===== config.mk =====
export PLATFORM = ihp-sg13g2
export DESIGN_NAME = miller_frame_encoder
export DESIGN_NICKNAME = d
export VERILOG_FILES = /design/src/rtl/miller_frame_encoder.sv
export SDC_FILE = /design/constraint.sdc
export NUM_CORES = 1
export LEC_CHECK = 0
export ABC_AREA = 1
export BUFFER_PORTS_ARGS = -buffer_cell sg13g2_buf_2
export CORE_MARGIN = 22
export CORE_UTILIZATION = 40
export CTS_CLUSTER_DIAMETER = 100
export DETAILED_ROUTE_END_ITERATION = 10
export PLACE_DENSITY = 0.68
export RECOVER_POWER = 50
export SYNTH_ARGS = -nofsm -noshare
export SYNTH_HDL_FRONTEND = slang
export SYNTH_SLANG_ARGS = --single-unit

===== constraint.sdc =====
create_clock -name in_clk -period 2.5 [get_ports in_clk]
set_input_delay 0.125 -clock in_clk [delete_from_list [all_inputs] [get_ports in_clk]]
set_output_delay 0.125 -clock in_clk [all_outputs]
set_load 0.02 [all_outputs]

===== src/rtl/miller_frame_encoder.sv =====
// ISO14443A 106 kb/s Modified Miller transmitter: serialises frame bytes LSB first
// into a registered carrier-pause envelope framed as SoF (Z), data, EoF (0 then Y).
module miller_frame_encoder #(
    parameter int ETU_CLKS   = 32,
    parameter int PAUSE_CLKS = 7,
    parameter int CNT_W      = 5
) (
    input  logic       in_clk,
    input  logic       in_PoR,
    input  logic [7:0] in_data,
    input  logic [3:0] in_nbits,
    input  logic       in_last,
    input  logic       in_valid,
    output logic       out_ready,
    output logic       out_pause,
    output logic       out_busy,
    output logic       out_done,
    output logic       out_err
);
    typedef enum logic [2:0] {S_IDLE, S_SOF, S_DATA, S_EOF0, S_EOF_Y, S_DONE} state_t;

    localparam logic [CNT_W-1:0] CNT_LAST = CNT_W'(ETU_CLKS - 1);
    localparam logic [CNT_W-1:0] X_START  = CNT_W'(ETU_CLKS / 2);
    localparam logic [CNT_W-1:0] X_END    = CNT_W'(ETU_CLKS / 2 + PAUSE_CLKS);
    localparam logic [CNT_W-1:0] Z_END    = CNT_W'(PAUSE_CLKS);

    state_t           state_q, state_d;
    logic [CNT_W-1:0] cnt_q, cnt_d;
    logic [7:0]       shift_q, shift_d, hold_data_q, hold_data_d;
    logic [3:0]       bits_q, bits_d, hold_nbits_q, hold_nbits_d;
    logic             last_q, last_d, hold_last_q, hold_last_d;
    logic             hold_full_q, hold_full_d, prev_x_q, prev_x_d;
    logic             drop_q, drop_d, pause_q, pause_d;
    logic             done_q, done_d, err_q, err_d;

    logic acc, etu_end, byte_end, load, underrun, in_z, in_x;

    assign acc      = in_valid && !hold_full_q;
    assign etu_end  = (cnt_q == CNT_LAST);
    assign byte_end = (bits_q == 4'd1);
    // Next byte goes straight into the shifter so the wire sees no gap between bytes.
    assign load     = etu_end && ((state_q == S_SOF) ||
                      (state_q == S_DATA && byte_end && !last_q && hold_full_q));
    assign underrun = etu_end && state_q == S_DATA && byte_end && !last_q && !hold_full_q;
    assign in_z     = (cnt_q < Z_END);
    assign in_x     = (cnt_q >= X_START) && (cnt_q < X_END);

    always_ff @(posedge in_clk) begin
        if (in_PoR) begin
            state_q      <= S_IDLE;
            cnt_q        <= '0;
            shift_q      <= '0;
            bits_q       <= '0;
            last_q       <= 1'b0;
            prev_x_q     <= 1'b0;
            hold_data_q  <= '0;
            hold_nbits_q <= '0;
            hold_last_q  <= 1'b0;
            hold_full_q  <= 1'b0;
            drop_q       <= 1'b0;
            pause_q      <= 1'b0;
            done_q       <= 1'b0;
            err_q        <= 1'b0;
        end else begin
            state_q      <= state_d;
            cnt_q        <= cnt_d;
            shift_q      <= shift_d;
            bits_q       <= bits_d;
            last_q       <= last_d;
            prev_x_q     <= prev_x_d;
            hold_data_q  <= hold_data_d;
            hold_nbits_q <= hold_nbits_d;
            hold_last_q  <= hold_last_d;
            hold_full_q  <= hold_full_d;
            drop_q       <= drop_d;
            pause_q      <= pause_d;
            done_q       <= done_d;
            err_q        <= err_d;
        end
    end

    always_comb begin
        state_d = state_q;
        unique case (state_q)
            S_IDLE:  if (hold_full_q || acc) state_d = S_SOF;
            S_SOF:   if (etu_end) state_d = S_DATA;
            S_DATA:  if (etu_end && byte_end && (last_q || !hold_full_q)) state_d = S_EOF0;
            S_EOF0:  if (etu_end) state_d = S_EOF_Y;
            S_EOF_Y: if (etu_end) state_d = S_DONE;
            S_DONE:  state_d = S_IDLE;
            default: state_d = S_IDLE;
        endcase
    end

    always_comb begin
        cnt_d        = (state_q == S_IDLE || state_q == S_DONE || etu_end) ? '0 : cnt_q + 1'b1;
        shift_d      = shift_q;
        bits_d       = bits_q;
        last_d       = last_q;
        prev_x_d     = prev_x_q;
        hold_data_d  = hold_data_q;
        hold_nbits_d = hold_nbits_q;
        hold_last_d  = hold_last_q;
        hold_full_d  = hold_full_q;
        drop_d       = drop_q;
        if (state_q == S_SOF) prev_x_d = 1'b0;
        if (state_q == S_DATA && etu_end) begin
            prev_x_d = shift_q[0];
            shift_d  = shift_q >> 1;
            bits_d   = bits_q - 4'd1;
        end
        if (load) begin
            shift_d     = hold_data_q;
            bits_d      = hold_nbits_q;
            last_d      = hold_last_q;
            hold_full_d = 1'b0;
        end
        if (underrun) drop_d = 1'b1;
        // Anything that arrived after an underrun belongs to the aborted frame.
        if (state_q == S_DONE) begin
            drop_d = 1'b0;
            if (drop_q) hold_full_d = 1'b0;
        end
        if (acc) begin
            hold_full_d  = 1'b1;
            hold_data_d  = in_data;
            hold_nbits_d = (in_nbits == 4'd0 || in_nbits > 4'd8) ? 4'd8 : in_nbits;
            hold_last_d  = in_last;
        end
    end

    always_comb begin
        unique case (state_q)
            S_SOF:   pause_d = in_z;
            S_DATA:  pause_d = shift_q[0] ? in_x : (!prev_x_q && in_z);
            S_EOF0:  pause_d = !prev_x_q && in_z;
            default: pause_d = 1'b0;
        endcase
        done_d    = (state_q == S_EOF_Y) && etu_end;
        err_d     = underrun;
        out_ready = !hold_full_q;
        out_busy  = (state_q == S_SOF) || (state_q == S_DATA) ||
                    (state_q == S_EOF0) || (state_q == S_EOF_Y);
        out_pause = pause_q;
        out_done  = done_q;
        out_err   = err_q;
    end
endmodule


===== ihp-sg13g2_excerpts/config.mk =====
# Excerpt of ihp-sg13g2/config.mk
# The design's config.mk overrides what is set with ?=.
export DONT_USE_CELLS += \
sg13g2_lgcp_1 \
sg13g2_sighold \
sg13g2_slgcp_1 \
sg13g2_dfrbp_2
export MIN_ROUTING_LAYER    ?= Metal2
export MAX_ROUTING_LAYER    ?= Metal5

===== ihp-sg13g2_excerpts/tech.lef =====
# Excerpt of ihp-sg13g2/lef/sg13g2_tech.lef
LAYER Metal1
  TYPE ROUTING ;
  DIRECTION HORIZONTAL ;
  PITCH 0.42 ;
  WIDTH 0.16 ;
END Metal1
LAYER Metal2
  TYPE ROUTING ;
  DIRECTION VERTICAL ;
  PITCH 0.48 ;
  WIDTH 0.20 ;
END Metal2
LAYER Metal3
  TYPE ROUTING ;
  DIRECTION HORIZONTAL ;
  PITCH 0.42 ;
  WIDTH 0.20 ;
END Metal3
LAYER Metal4
  TYPE ROUTING ;
  DIRECTION VERTICAL ;
  PITCH 0.48 ;
  WIDTH 0.20 ;
END Metal4
LAYER Metal5
  TYPE ROUTING ;
  DIRECTION HORIZONTAL ;
  PITCH 0.42 ;
  WIDTH 0.20 ;
END Metal5
# Excerpt of ihp-sg13g2/lef/sg13g2_stdcell.lef
SITE CoreSite
  CLASS CORE ;
  SIZE 0.48 BY 3.78 ;
END CoreSite

===== ihp-sg13g2_excerpts/setRC.tcl =====
# Excerpt of ihp-sg13g2/setRC.tcl
# Resistance in kohm and capacitance in pF, per um of wire. Final timing uses extracted values instead.
set_layer_rc -layer Metal2 -resistance 2.53519E-03 -capacitance 1.69121E-04
set_layer_rc -layer Metal3 -resistance 1.54329E-03 -capacitance 1.82832E-04
set_layer_rc -layer Metal4 -resistance 6.31424E-04 -capacitance 1.66454E-04
set_layer_rc -layer Metal5 -resistance 6.84051E-04 -capacitance 8.57431E-05
set_wire_rc -signal -resistance 2.07259E-03 -capacitance 1.73072E-04
set_wire_rc -clock -resistance 2.48603E-03 -capacitance 1.44812E-04

===== ihp-sg13g2_excerpts/cells.lib =====
/* An excerpt, not the whole library; the values are those that the flow read. It holds, for a
   selection of cell families, the type with the most total area after synthesis (run 1). It also
   covers part of the worst setup path after layout (run 1). Some of that path's arcs have their
   delay table, with only the index points near the path's slews and loads. Other cells, attributes
   and tables are omitted. */
/* ihp-sg13g2/lib/sg13g2_stdcell_typ_1p20V_25C.lib */
library (sg13g2_stdcell_typ_1p20V_25C) {
  delay_model : table_lookup;
  capacitive_load_unit (1,pf);
  leakage_power_unit : "1pW";
  time_unit : "1ns";
  voltage_unit : "1V";
  input_threshold_pct_fall : 50;
  input_threshold_pct_rise : 50;
  nom_temperature : 25;
  nom_voltage : 1.2;
  output_threshold_pct_fall : 50;
  output_threshold_pct_rise : 50;
  slew_lower_threshold_pct_fall : 20;
  slew_lower_threshold_pct_rise : 20;
  slew_upper_threshold_pct_fall : 80;
  slew_upper_threshold_pct_rise : 80;
  operating_conditions (sg13g2_stdcell_typ_1p20V_25C) {
    process : 1;
    temperature : 25;
    voltage : 1.2;
  }
  lu_table_template (TIMING_DELAY_7x7ds1) {
    variable_1 : input_net_transition;
    variable_2 : total_output_net_capacitance;
  }
  cell (sg13g2_a21oi_1) {
    area : 9.072;
    cell_leakage_power : 114.477;
    pin (Y) {
      direction : "output";
      function : "!((A1*A2)+B1)";
      max_capacitance : 0.3;
      timing () {
        related_pin : "A1";
        timing_sense : negative_unate;
        timing_type : combinational;
        cell_fall (TIMING_DELAY_7x7ds1) {
          index_1 ("0.0186, 0.0966, 0.174");
          index_2 ("0.001, 0.0234");
          values ( \
            "0.0394872, 0.134277", \
            "0.0686326, 0.176287", \
            "0.0868663, 0.213236" \
          );
        }
      }
    }
    pin (A1) {
      direction : "input";
      capacitance : 0.00301392;
    }
    pin (A2) {
      direction : "input";
      capacitance : 0.00304949;
    }
    pin (B1) {
      direction : "input";
      capacitance : 0.00287829;
    }
  }
  cell (sg13g2_buf_1) {
    area : 7.2576;
    pin (X) {
      direction : "output";
      function : "A";
      max_capacitance : 0.3;
      timing () {
        related_pin : "A";
        timing_sense : positive_unate;
        timing_type : combinational;
        cell_rise (TIMING_DELAY_7x7ds1) {
          index_1 ("0.0186, 0.0966");
          index_2 ("0.001, 0.0234, 0.039");
          values ( \
            "0.0497009, 0.115315, 0.158891", \
            "0.0829743, 0.149228, 0.192875" \
          );
        }
      }
    }
    pin (A) {
      direction : "input";
      capacitance : 0.00226339;
    }
  }
  cell (sg13g2_dfrbpq_1) {
    area : 48.9888;
    cell_leakage_power : 510.516;
    pin (Q) {
      direction : "output";
      function : "IQ";
      max_capacitance : 0.3;
    }
    pin (CLK) {
      direction : "input";
      capacitance : 0.00276968;
    }
    pin (D) {
      direction : "input";
      capacitance : 0.00141962;
    }
    pin (RESET_B) {
      direction : "input";
      capacitance : 0.00508666;
    }
    ff (IQ,IQN) {
      clear : "RESET_B'";
      clocked_on : "CLK";
      next_state : "D";
    }
  }
  cell (sg13g2_inv_2) {
    area : 7.2576;
    pin (Y) {
      direction : "output";
      function : "!(A)";
      max_capacitance : 0.6;
      timing () {
        related_pin : "A";
        timing_sense : negative_unate;
        timing_type : combinational;
        cell_fall (TIMING_DELAY_7x7ds1) {
          index_1 ("0.0186, 0.0966, 0.174, 0.3294, 0.6408");
          index_2 ("0.001, 0.0468");
          values ( \
            "0.0173028, 0.0716669", \
            "0.0342181, 0.117249", \
            "0.0429622, 0.15119", \
            "0.0539328, 0.201876", \
            "0.0687964, 0.27678" \
          );
        }
      }
    }
    pin (A) {
      direction : "input";
      capacitance : 0.00567488;
    }
  }
  cell (sg13g2_nand2_2) {
    area : 10.8864;
    pin (Y) {
      direction : "output";
      function : "!(A*B)";
      max_capacitance : 0.6;
      timing () {
        related_pin : "B";
        timing_sense : negative_unate;
        timing_type : combinational;
        cell_rise (TIMING_DELAY_7x7ds1) {
          index_1 ("0.0186, 0.0966, 0.174");
          index_2 ("0.001, 0.0468");
          values ( \
            "0.0246127, 0.0903247", \
            "0.0487727, 0.133504", \
            "0.0611994, 0.168046" \
          );
        }
      }
    }
    pin (A) {
      direction : "input";
      capacitance : 0.00559162;
    }
    pin (B) {
      direction : "input";
      capacitance : 0.00571313;
    }
  }
  cell (sg13g2_nor2_1) {
    area : 7.2576;
    cell_leakage_power : 82.9235;
    pin (Y) {
      direction : "output";
      function : "!(A+B)";
      max_capacitance : 0.3;
    }
    pin (A) {
      direction : "input";
      capacitance : 0.00304068;
    }
    pin (B) {
      direction : "input";
      capacitance : 0.00291906;
    }
  }
  cell (sg13g2_nor3_1) {
    area : 9.072;
    pin (Y) {
      direction : "output";
      function : "!(A+B+C)";
      max_capacitance : 0.3;
      timing () {
        related_pin : "C";
        timing_sense : negative_unate;
        timing_type : combinational;
        cell_rise (TIMING_DELAY_7x7ds1) {
          index_1 ("0.0186, 0.0966");
          index_2 ("0.001, 0.0234");
          values ( \
            "0.05497, 0.255903", \
            "0.079928, 0.28532" \
          );
        }
      }
    }
    pin (A) {
      direction : "input";
      capacitance : 0.00301098;
    }
    pin (B) {
      direction : "input";
      capacitance : 0.00302226;
    }
    pin (C) {
      direction : "input";
      capacitance : 0.00289876;
    }
  }
  cell (sg13g2_o21ai_1) {
    area : 9.072;
    cell_leakage_power : 126.64;
    pin (Y) {
      direction : "output";
      function : "!((A1+A2)*B1)";
      max_capacitance : 0.3;
    }
    pin (A1) {
      direction : "input";
      capacitance : 0.00337155;
    }
    pin (A2) {
      direction : "input";
      capacitance : 0.0033406;
    }
    pin (B1) {
      direction : "input";
      capacitance : 0.00320963;
    }
  }
}

# After elaboration in Yosys (flattened, before gate mapping)
# Cells that the tools add are included.
op_classes:
  add_sub_neg: 2
  mux: 19
  n_eq_ne: 12
  n_reduce_logical: 33
  n_lt_le_gt_ge: 4
ops:
  columns: ["cell", "count"]
  rows:
  - ["2-to-1 mux 8 bit", 2]
  - ["2-to-1 mux 3 bit", 5]
  - ["case mux 3 bit (5 select lines)", 1]
  - ["logical AND 1 bit", 14]
  - ["2-to-1 mux 4 bit", 3]
  - ["inequality test 2 bit, second input constant", 5]
  - ["logical OR 1 bit", 9]
  - ["2-to-1 mux 1 bit", 7]
  - ["== test 3 x 2 -> 1 bit, second input constant", 2]
  - ["== test 3 bit, second input constant", 2]
  - ["adder 5 x 1 -> 5 bit, second input constant", 1]
  - ["== test 5 bit, second input constant", 1]
  - ["greater-or-equal comparator 5 bit, second input constant", 1]
  - ["less-than comparator 5 x 3 -> 1 bit, second input constant", 1]
  - ["less-than comparator 5 bit, second input constant", 1]
  - ["AND reduction 5 bit", 1]
  - ["== test 4 x 1 -> 1 bit, second input constant", 1]
  - ["greater-than comparator 4 bit, second input constant", 1]
  - ["logical NOT 4 bit", 1]
  - ["nonzero test 2 bit", 2]
  - ["OR reduction 2 bit", 2]
  - ["subtractor 4 x 1 -> 4 bit, second input constant", 1]
  - ["== test 3 x 1 -> 1 bit, second input constant", 1]
  - ["logical NOT 1 bit", 3]
  - ["other kinds (2)", 2]
totals:
  elab_cells: 84
  output_inout_bits: 5
  ff_bits: 40
  in_bits: 16

# Logic depth before layout (Yosys ltp)
# Gate-level depths: netlist (run 1).
depth:
  ltp_word: 10
  depth_mapped: 9
  ltp_nobuf: 9

# Least setup slack after synthesis (run 1)
# No wires, ideal clock.
synth_timing:
  path_type: "register to register"
  startpoint: "register state_q[0]"
  endpoint: "register state_q[0]"
  slack_ps: 1484
  period_less_slack_ps: 1016
  path_stages_with_launch: 9
  path_buffers: 0
  required_ps: 2373
  setup_time_ps: 127
  arrival_time_ps: 890
  cell_sequence: "dfrbpq_1 inv_2 nor3_1 nor2_1 nand2_1 nand2_2 nand2_2 nand2_1 a21oi_1"
synth_between:
  elab_chain_len: 3
  word_cells_on_any_way: 12
  classes_between: "9 x eq/ne; 1 x mux; 2 x reduce/logical"
synth_lines:
  columns: ["element", "line", "source"]
  rows:
  - ["start, declared", "27", "state_t state_q, state_d;"]
  - ["start signal, assigned", "65", "state_q <= state_d;"]
  - ["== test 3 x 2 -> 1 bit, or another cell as far along", "84", "unique case (state_q)"]
  - ["inequality test 2 bit (no line)", null, null]
  - ["AND reduction 5 bit (no line)", null, null]
# Several ways; a longest one is shown, not always the timed one.
# A chain may end at the register's enable or synchronous reset.

# Worst setup path in the final report (run 1)
layout_timing:
  startpoint: "register state_q[0]"
  endpoint: "register shift_q[2]"
layout_between:
  elab_chain_len: 7
  word_cells_on_any_way: 10
  classes_between: "2 x eq/ne; 1 x mux; 7 x reduce/logical"
layout_lines:
  columns: ["element", "line", "source"]
  rows:
  - ["== test 3 x 2 -> 1 bit", "43, 107", null]
  - ["logical AND 1 bit (3 in a row)", "43", "(state_q == S_DATA && byte_end && !last_q && hold_full_q));"]
  - ["logical OR 1 bit", "42", "assign load = etu_end && ((state_q == S_SOF) ||"]
  - ["logical AND 1 bit", "42", null]
  - ["2-to-1 mux 8 bit / nonzero test 2 bit (equally long branches)", null, null]
  - ["end signal, assigned", "67", "shift_q <= shift_d;"]
  - ["end, declared", "29", "logic [7:0] shift_q, shift_d, hold_data_q, hold_data_d;"]
# Several ways; a longest one is shown, not always the timed one.

# Cells and area after synthesis (run 1), for the excerpt's cell types
synth_cell_usage:
  columns: ["lib_cell", "count", "area_um2"]
  rows:
  - ["dfrbpq_1", 40, 1959.6]
  - ["a21oi_1", 40, 362.9]
  - ["o21ai_1", 24, 217.7]
  - ["nor2_1", 27, 196.0]
  - ["nor3_1", 14, 127.0]
  - ["nand2_2", 7, 76.2]
  - ["buf_1", 4, 29.0]
  - ["inv_2", 4, 29.0]
  - ["other types (16)", 78, 673.1]
  - ["all cells", 238, 3670.5]

# Cell delays on the worst setup path of the routed design (run 1)
# With extracted wires. A load is pins plus wire; the timer also models wire resistance, so a delay can differ from the table's value at that load.
layout_path_start:
  path_type: "register to register"
  launch_clk_at_ns: 0.2270
layout_path_arcs:
  columns: ["lib_cell", "arc", "edges", "wire_delay_in_ns", "in_slew_ns", "load_cap_pF", "arc_delay_ns"]
  rows:
  - ["dfrbpq_1", "CLK -> Q", "rise -> rise", 0.0000, 0.0415, 0.0304, 0.2521]
  - ["inv_2", "A -> Y", "rise -> fall", 0.0003, 0.1290, 0.0110, 0.0582]
  - ["nor3_1", "C -> Y", "fall -> rise", 0.0001, 0.0398, 0.0151, 0.1885]
  - ["inv_2", "A -> Y", "rise -> fall", 0.0002, 0.2196, 0.0214, 0.0994]
  - ["nand2_2", "B -> Y", "fall -> rise", 0.0002, 0.0744, 0.0246, 0.0825]
  - ["buf_1", "A -> X", "rise -> rise", 0.0004, 0.0694, 0.0179, 0.1210]
  - ["buf_1", "A -> X", "rise -> rise", 0.0001, 0.0808, 0.0302, 0.1612]
  - ["nor2b_1", "A -> Y", "rise -> fall", 0.0004, 0.1291, 0.0031, 0.0559]
  - ["a21oi_1", "B1 -> Y", "fall -> rise", 0.0000, 0.0370, 0.0048, 0.0734]
  - ["a21oi_1", "A1 -> Y", "rise -> fall", 0.0000, 0.0702, 0.0030, 0.0682]
layout_path_end:
  arrival_time_ns: 1.3890
  required_ns: 2.6047
  slack_ns: 1.2157

==> out/metrics.csv, run 1 <==
metric,value,unit
status,finished clean,
postCtsHoldBufs,0,
crit_path_cell_trace,"inv_2, nor3_1, inv_2, nand2_2, buf_1, buf_1, nor2b_1, a21oi_1, a21oi_1",
syn_avg_cell_area,15.4,sq um
critPathMaxFanout,8,
root_buffer,buf_4,
holdPathEnd,hold_last_q,
tightestPinTransition,0.375,ns
r2r_cells,9,
rr_startpoint,state_q[0],
timing.setup.tns,0,ns
worstHoldPathCells,3,
ioPinCount,21,
wl_per_cell,17.9,microns
setup_viol,0,
finClkSkew,0.00300,ns
synthTopCellsByArea,"dfrbpq_1 53%, a21oi_1 9.9%, o21ai_1 5.9%",
syn_area,0.00367,sq mm
first_pass_iters,4,
drt_iter0_markers,75,
drive_gt1_frac,0.121,
hold_path.class,input pin to register,
clock_path_buffers,2,
yosysWarningCount,1,
reg2reg_setup_slack,1.22,ns
gp_congestion,0.490,
portBuffers,20,
core_area,0.00903,sq mm
nWellTaps,0,
route.detailed.drc,0,
max_cap_violations,0,
rsz0062_at_grt,no,
cts_setup_buffers,0,
vias,1604,
critPathBufInv,4,
dp_cells,298,
dieArea,0.0195,sq mm
cts.clk_slew.worst_paths,0.04,ns
die_h,140,microns
fin_hold_ws,0.0581,ns
finalPower,0.00147,W
cp-startpoint,state_q[0],
hp-start,in_last,
cp_data_required_time,2.60,ns
synth_top_cell_area_share,0.534,
drv_slew,0,
worstSetupPathType,register to register,
synth_top_cell_by_area,dfrbpq_1,
fmax,0.779,GHz
antenna_found_initial,0,
critPathLaunchType,register,
crit_family,buffers and inverters,
vias_per_cell,5.22,
synth.distinct_cells,24,
placedInstanceArea,0.00409,sq mm
hpwl,4.28,mm
cts_buffers,9,
crit_path_max_incr_delay,0.25,ns
powerDensity,350,mW/mm^2
cts_tree,done,
yosys-top-cells-count,"40 x a21oi_1, 40 x dfrbpq_1, 27 x nor2_1",
leakage,313,nW
ant_nets,0,
worstSkewPairLatency,0.23,ns
finalNonFillerCells,307,
max_slew_margin,0.850,
htreeDepth,3,
min_period,1.28,ns
grt_usage,0.0426,
grt_pass1_vias,1662,
area_growth,14.7,%
cts_sinks,40,
grt_pass1_wl,9.07,mm
die_w,140,microns
drv_fanout,0,
final_cell_area,0.00421,sq mm
ir_worst_vdd,1.72,mV
cts_resized,0,
finalHoldViolCount,0,
cp_data_arrival_time,1.39,ns
overflow,0,
final_nets,325,
route.final.wire_length,5.49,mm
period_share,0.514,
ys_ff_latch,40,
cpMaxStageDelayCell,dfrbpq_1,
yosysSeqAreaShare,0.534,
rows,25,
diodes,0,
initial_core_util,0.407,
worst-path-stages,9,
syn_inst,238,
end_kind,register,
rr_endpoint,shift_q[2],
synth_flop_cell,dfrbpq_1,
grt_start_max_net_pins,9,
-- per-stage QoR --
stage          worst slack, ns   util
6_report                  1.22  0.466
5_1_grt                   1.09  0.466
4_1_cts                   1.22  0.468
3_5_place_dp              1.24  0.453
3_3_place_gp              1.30  0.453
2_1_floorplan             1.48      -
-- placed cells by master (no fill, tap or decap), drive strengths merged --
cell | netlist | routed
a21oi | 41 | 41
a22oi | 2 | 2
and3 | 2 | 2
buf | 9 | 39
dfrbpq | 40 | 40
inv | 28 | 28
nand2 | 22 | 22
nand2b | 4 | 4
nand3 | 8 | 8
nand3b | 2 | 2
nor2 | 30 | 30
nor2b | 8 | 8
nor3 | 14 | 14
nor4 | 1 | 1
o21ai | 24 | 24
tiehi | 1 | 40
xor2 | 2 | 2
-- worst max-delay path by stage --
stage and to:
3_5_place_dp shift_q[2], 2_1_floorplan state_q[0], 6_report shift_q[2], 4_1_cts shift_q[2], 5_1_grt shift_q[2], 3_3_place_gp shift_q[1]
-- power by group --
part | switching, W | internal, W
registers | 0.0000278 | 0.000925
clock network | 0.000135 | 0.000132
logic | 0.000165 | 0.0000869
total | 0.000328 | 0.00114
-- routing by layer --
layer / GRT usage / up-vias / wire length [microns]
Metal1: - / 922 / -
Metal2: 0.102 / 674 / 2950
Metal3: 0.0713 / 8 / 2450
Metal4: 0 / 0 / 92
Metal5: 0 / - / 0
-- registers in the layout, summed over array words and instances (netlist names) --
name and count:
out_pause 1, last_q 1, state_q 3, drop_q 1
prev_x_q 1, hold_last_q 1, hold_data_q 8, hold_nbits_q 4
out_err 1, out_done 1, shift_q 8, hold_full_q 1
cnt_q 5, bits_q 4
-- worst register-to-register path, stage delays in order, from the launching register on --
cell	delay, ns
dfrbpq_1	0.25
inv_2	0.06
nor3_1	0.19
inv_2	0.10
nand2_2	0.08
buf_1	0.12
buf_1	0.16
nor2b_1	0.06
a21oi_1	0.07
a21oi_1	0.07
-- area by class of cell --
cell class,count,area [sq um]
fill,550,4820
sequential,40,1960
multi-input combinational,160,1430
tie,40,290
timing repair buffer,30,247
inverter,28,156
clock buffer,9,131
-- logic make-up after synthesis --
family / share of synthesized area
buffers and inverters: 0.0746
flip-flops: 0.534
AND/OR/NAND/NOR: 0.214
other: 0.00198
XOR/XNOR: 0.00791
AO/OA/AOI/OAI: 0.168
Note: power is estimated with default switching activity, not from simulation.
==> run 2, diff against run 1 <==
Clock period 2.5 ns to 1.23 ns, I/O delays scaled along.
==> run 2 against run 1 <==
  * Cell count is 6.8% higher
  * Sequential power increased by 100%
  * Via count increased by 7.5%
  * First-iteration DRC count grew 33%
  * Sequential share of layout area fell by 2.8 points
  * Wire length grew 6.9%
  * Critical path depth down 2
  * Highest routed layer unchanged
==> out/metrics.csv, run 2 (same netlist as run 1, synthesis figures left out) <==
metric,value,unit
r2r_cells,7,
root_buffer,buf_4,
worstSetupPathType,register to register,
drt_iter0_markers,100,
period_share,0.934,
ant_nets,0,
vias,1724,
leakage,296,nW
drive_gt1_frac,0.140,
p_comb_frac,0.188,
portBuffers,20,
clock_path_buffers,2,
dp_cells,306,
timing.setup.tns,0,ns
reg_top3,"hold_data_q x8, shift_q x8, cnt_q x5",
layout_common_cells,"40 x a21oi_1, 40 x tiehi, 37 x dfrbpq_1",
setup_viol,0,
ioPinCount,21,
clkPwrFrac,0.177,
overflow,0,
reg2reg_setup_slack,0.08,ns
fmax,0.870,GHz
ir_worst_vdd,4.60,mV
die_h,140,microns
nWellTaps,0,
cp_data_required_time,1.32,ns
swShare,0.225,
route.detailed.drc,0,
area_growth,22.4,%
diodes,0,
tightestPinTransition,0.237,ns
cts_buffers,9,
cts_tree,done,
grt_usage,0.0445,
grt_pass1_vias,1752,
finalNonFillerCells,328,
max_cap_violations,0,
finalHoldViolCount,0,
initial_core_util,0.407,
cts_sinks,40,
gp_congestion,0.487,
finClkSkew,0.00467,ns
dieArea,0.0195,sq mm
rr_endpoint,drop_q,
core_area,0.00903,sq mm
holdPathEnd,hold_nbits_q[0],
intPower,0.00238,W
vias_per_cell,5.26,
p_sw,0.000689,W
htreeDepth,3,
grt_start_max_net_pins,9,
rsz0062_at_grt,no,
final_nets,346,
grt_pass1_wl,9.72,mm
wl_per_cell,17.9,microns
critPathMaxFanout,4,
seq_power_share,0.634,
worstHoldPathCells,3,
hold_path.class,input pin to register,
drv_slew,0,
route.final.wire_length,5.86,mm
status,finished clean,
end_kind,register,
min_period,1.15,ns
powerDensity,683,mW/mm^2
rows,25,
antenna_found_initial,0,
cts.clk_slew.worst_paths,0.04,ns
die_w,140,microns
critPathLaunchType,register,
hpwl,4.45,mm
max_slew_margin,0.906,
first_pass_iters,4,
worstSkewPairLatency,0.22,ns
rr_startpoint,cnt_q[1],
drv_fanout,0,
hp-start,in_nbits[0],
cp_data_arrival_time,1.24,ns
[run 2: cell types whose count changed in the layout (fill, tap and decap cells not counted), moves of 2 or more]
cell / before / now
inv_2: 2 / 4
dlygate4sd3_1: 0 / 10
inv_1: 26 / 24
buf_1: 14 / 22
dfrbpq_1: 40 / 37
dfrbpq_2: 0 / 3
[run 2: cell type report]
class | instances | area, sq um
Tie cell | 40 | 290
Timing Repair Buffer | 51 | 515
Inverter | 28 | 160
Multi-Input combinational cell | 160 | 1430
Clock buffer | 9 | 131
Fill cell | 556 | 4530
Sequential cell | 40 | 1970
[run 2: repair_timing]
| action | 4_1_cts | 5_1_grt |
|---|---|---|
| hold buffers | 10 | 0 |
| hold endpoints to repair | 10 | 0 |
| setup buffers | 0 | 3 |
| endpoints found under the setup margin | 0 | 14 |
| resized for setup | 0 | 6 |
[run 2: critical path, cell delays in order (launching register included)]
cell and delay (ns):
dfrbpq_1 0.21, nand3_1 0.18, nor2_2 0.12, nand2_2 0.07, buf_1 0.11, nor2_1 0.10
nand3b_1 0.13, a21oi_1 0.10
[run 2: worst max path at each step]
stage,start,end,depth (start not counted)
after floorplan,state_q[0],state_q[0],8
after global placement,cnt_q[0],shift_q[2],7
after detailed placement,cnt_q[0],shift_q[2],7
after global routing,state_q[2],bits_q[3],9
final,cnt_q[1],drop_q,7
after CTS,cnt_q[0],shift_q[2],7
[run 2: power groups by stage]
stage                     registers, W  logic, W  clock network, W
after floorplan                0.00195  0.000408                 0
after global placement         0.00196  0.000556                 0
after detailed placement       0.00196  0.000566                 0
after CTS                      0.00194  0.000588          0.000573
after global routing           0.00196  0.000650          0.000613
final                          0.00195  0.000578          0.000543
[run 2: per-stage QoR]
step                utilization  cell area, sq um  hold WS, ns  worst slack, ns  total power [W]
floorplan                     -              3950        0.120            0.214          0.00235
global placement          0.462              4170        0.227            0.102          0.00251
detailed placement        0.462              4170        0.229           0.0619          0.00253
CTS                       0.495              4470       0.0166           0.0352          0.00310
global route              0.498              4490       0.0215          0.00593          0.00322
finish                    0.498              4490       0.0275           0.0810          0.00307
[run 2: layer usage]
metal | up-vias | global-route usage | routed length, microns
Metal1 | 960 | - | -
Metal2 | 741 | 0.118 | 3300
Metal3 | 23 | 0.0666 | 2480
Metal4 | 0 | 0 | 79
Metal5 | - | 0 | 0
==> run 3, diff against run 2 <==
Settings changed: SLEW_MARGIN set to 10, TNS_END_PERCENT set to 20.
Clock period 1.23 ns to 1.1 ns, I/O delays scaled along.
==> run 3 against run 2 <==
  * Clock-buffer cell count unchanged
  * Worst hold slack got worse by 0.0039 ns
  * Wire length increased by 2.6%
  * Critical endpoint is now bits_q[2]
  * Largest power group unchanged
==> out/metrics.csv, run 3 (same netlist as run 1, synthesis figures left out) <==
metric,value,unit
ir_worst_vdd,6.57,mV
cpMaxStageDelayCell,dfrbpq_2,
route.detailed.drc,0,
root_buffer,buf_4,
ant_nets,0,
dp_cells,313,
die_w,140,microns
period_share,0.968,
grt_pass1_wl,9.80,mm
antenna_found_initial,0,
gp_congestion,0.487,
htreeDepth,3,
initial_core_util,0.407,
critPathBufInv,1,
clock_path_buffers,2,
critPathMaxFanout,6,
dieArea,0.0195,sq mm
drive_gt1_frac,0.184,
drt_iter0_markers,96,
diodes,0,
finClkSkew,0.00477,ns
drv_slew,0,
vias_per_cell,5.06,
status,finished clean,
fmax,0.939,GHz
leakage,294,nW
area_growth,27.7,%
crit_path_max_incr_delay,0.20,ns
cts_tree,done,
grt_pass1_vias,1733,
drv_fanout,0,
reg_top3,"hold_data_q x8, shift_q x8, cnt_q x5",
cp_data_required_time,1.21,ns
fin_hold_ws,0.0236,ns
cts.clk_slew.worst_paths,0.04,ns
tightestPinTransition,0.175,ns
critPathLaunchType,register,
finalHoldViolCount,0,
hold_path.class,input pin to register,
crit_path_cell_trace,"nand3_1, nor2_2, nand2_2, nor2_2, buf_8, o21ai_1, nand2_2, a21oi_2",
die_h,140,microns
setup_viol,0,
nWellTaps,0,
max_cap_violations,0,
cts_buffers,9,
portBuffers,20,
powerDensity,749,mW/mm^2
hpwl,4.55,mm
finalNonFillerCells,342,
rsz0062_at_grt,yes,
vias,1729,
wl_per_cell,17.6,microns
crit_family,simple AND/OR/NAND/NOR gates,
ioPinCount,21,
final_nets,360,
route.final.wire_length,6.02,mm
overflow,0,
rows,25,
cts_sinks,40,
grt_usage,0.0451,
end_kind,register,
worstSkewPairLatency,0.23,ns
first_pass_iters,4,
grt_start_max_net_pins,9,
min_period,1.07,ns
worstSetupPathType,register to register,
core_area,0.00903,sq mm
max_slew_margin,0.930,
cp_data_arrival_time,1.17,ns
layout_common_cells,"40 x a21oi_1, 40 x tiehi, 36 x dfrbpq_1",
[run 3: cell count changes in the layout (fill, tap and decap cells not counted), sizes merged]
| cell | before | now |
|---|---|---|
| buf | 50 | 64 |
[run 3: worst paths after layout]
path / start / endpoint / slack [ns] / cells after the start
max: cnt_q[0] / bits_q[2] / 0.03 / 8
max reg2reg: cnt_q[0] / bits_q[2] / 0.03 / 8
min reg2reg: cnt_q[0] / cnt_q[0] / 0.27 / 1
min: in_nbits[2] / hold_nbits_q[2] / 0.02 / 3
[run 3: metrics by stage]
step            util  setup WS [ns]  instance area [sq um]  total power [W]  TNS (ns)
2_1_floorplan      -         0.0836                   3950          0.00263         0
3_3_place_gp   0.468         0.0315                   4230          0.00283         0
3_5_place_dp   0.468        0.00870                   4230          0.00283         0
4_1_cts        0.502       0.000239                   4530          0.00347         0
5_1_grt        0.519        -0.0632                   4690          0.00369    -0.492
6_report       0.519         0.0350                   4690          0.00351         0
[run 3: worst reg2reg max path: cells and delay by family (launching register included)]
kind,cells,stage delay [ns]
and+or+nand+nor,5,0.52
buffers and inverters,1,0.13
DFF,1,0.20
AOI/OAI and AO/OA,2,0.11
[run 3: final cells by class]
class / instances / area [sq um]
clock buffers: 9 / 131
multi-input cells: 160 / 1480
flip-flops and latches: 40 / 1970
fillers: 522 / 4340
repair buffers: 65 / 659
inverters: 28 / 161
tie cells: 40 / 290
[run 3: repair_timing]
item	4_1_cts	5_1_grt
setup buffers	0	10
pin swaps	0	4
setup endpoints to repair	3	23
endpoints found under the hold margin	12	0
hold buffers	10	0
resized for setup	2	21
[run 3: where the power goes]
group / internal [W] / switching [W]
clock: 0.000299 / 0.000308
combinational: 0.000293 / 0.000447
sequential: 0.00211 / 0.0000558
[run 3: per-layer routing]
layer / GRT usage / wire [microns] / part of all wire
Metal5: 0 / 0 / 0
Metal4: 0 / 123 / 0.020
Metal2: 0.118 / 3350 / 0.56
Metal3: 0.0681 / 2540 / 0.42
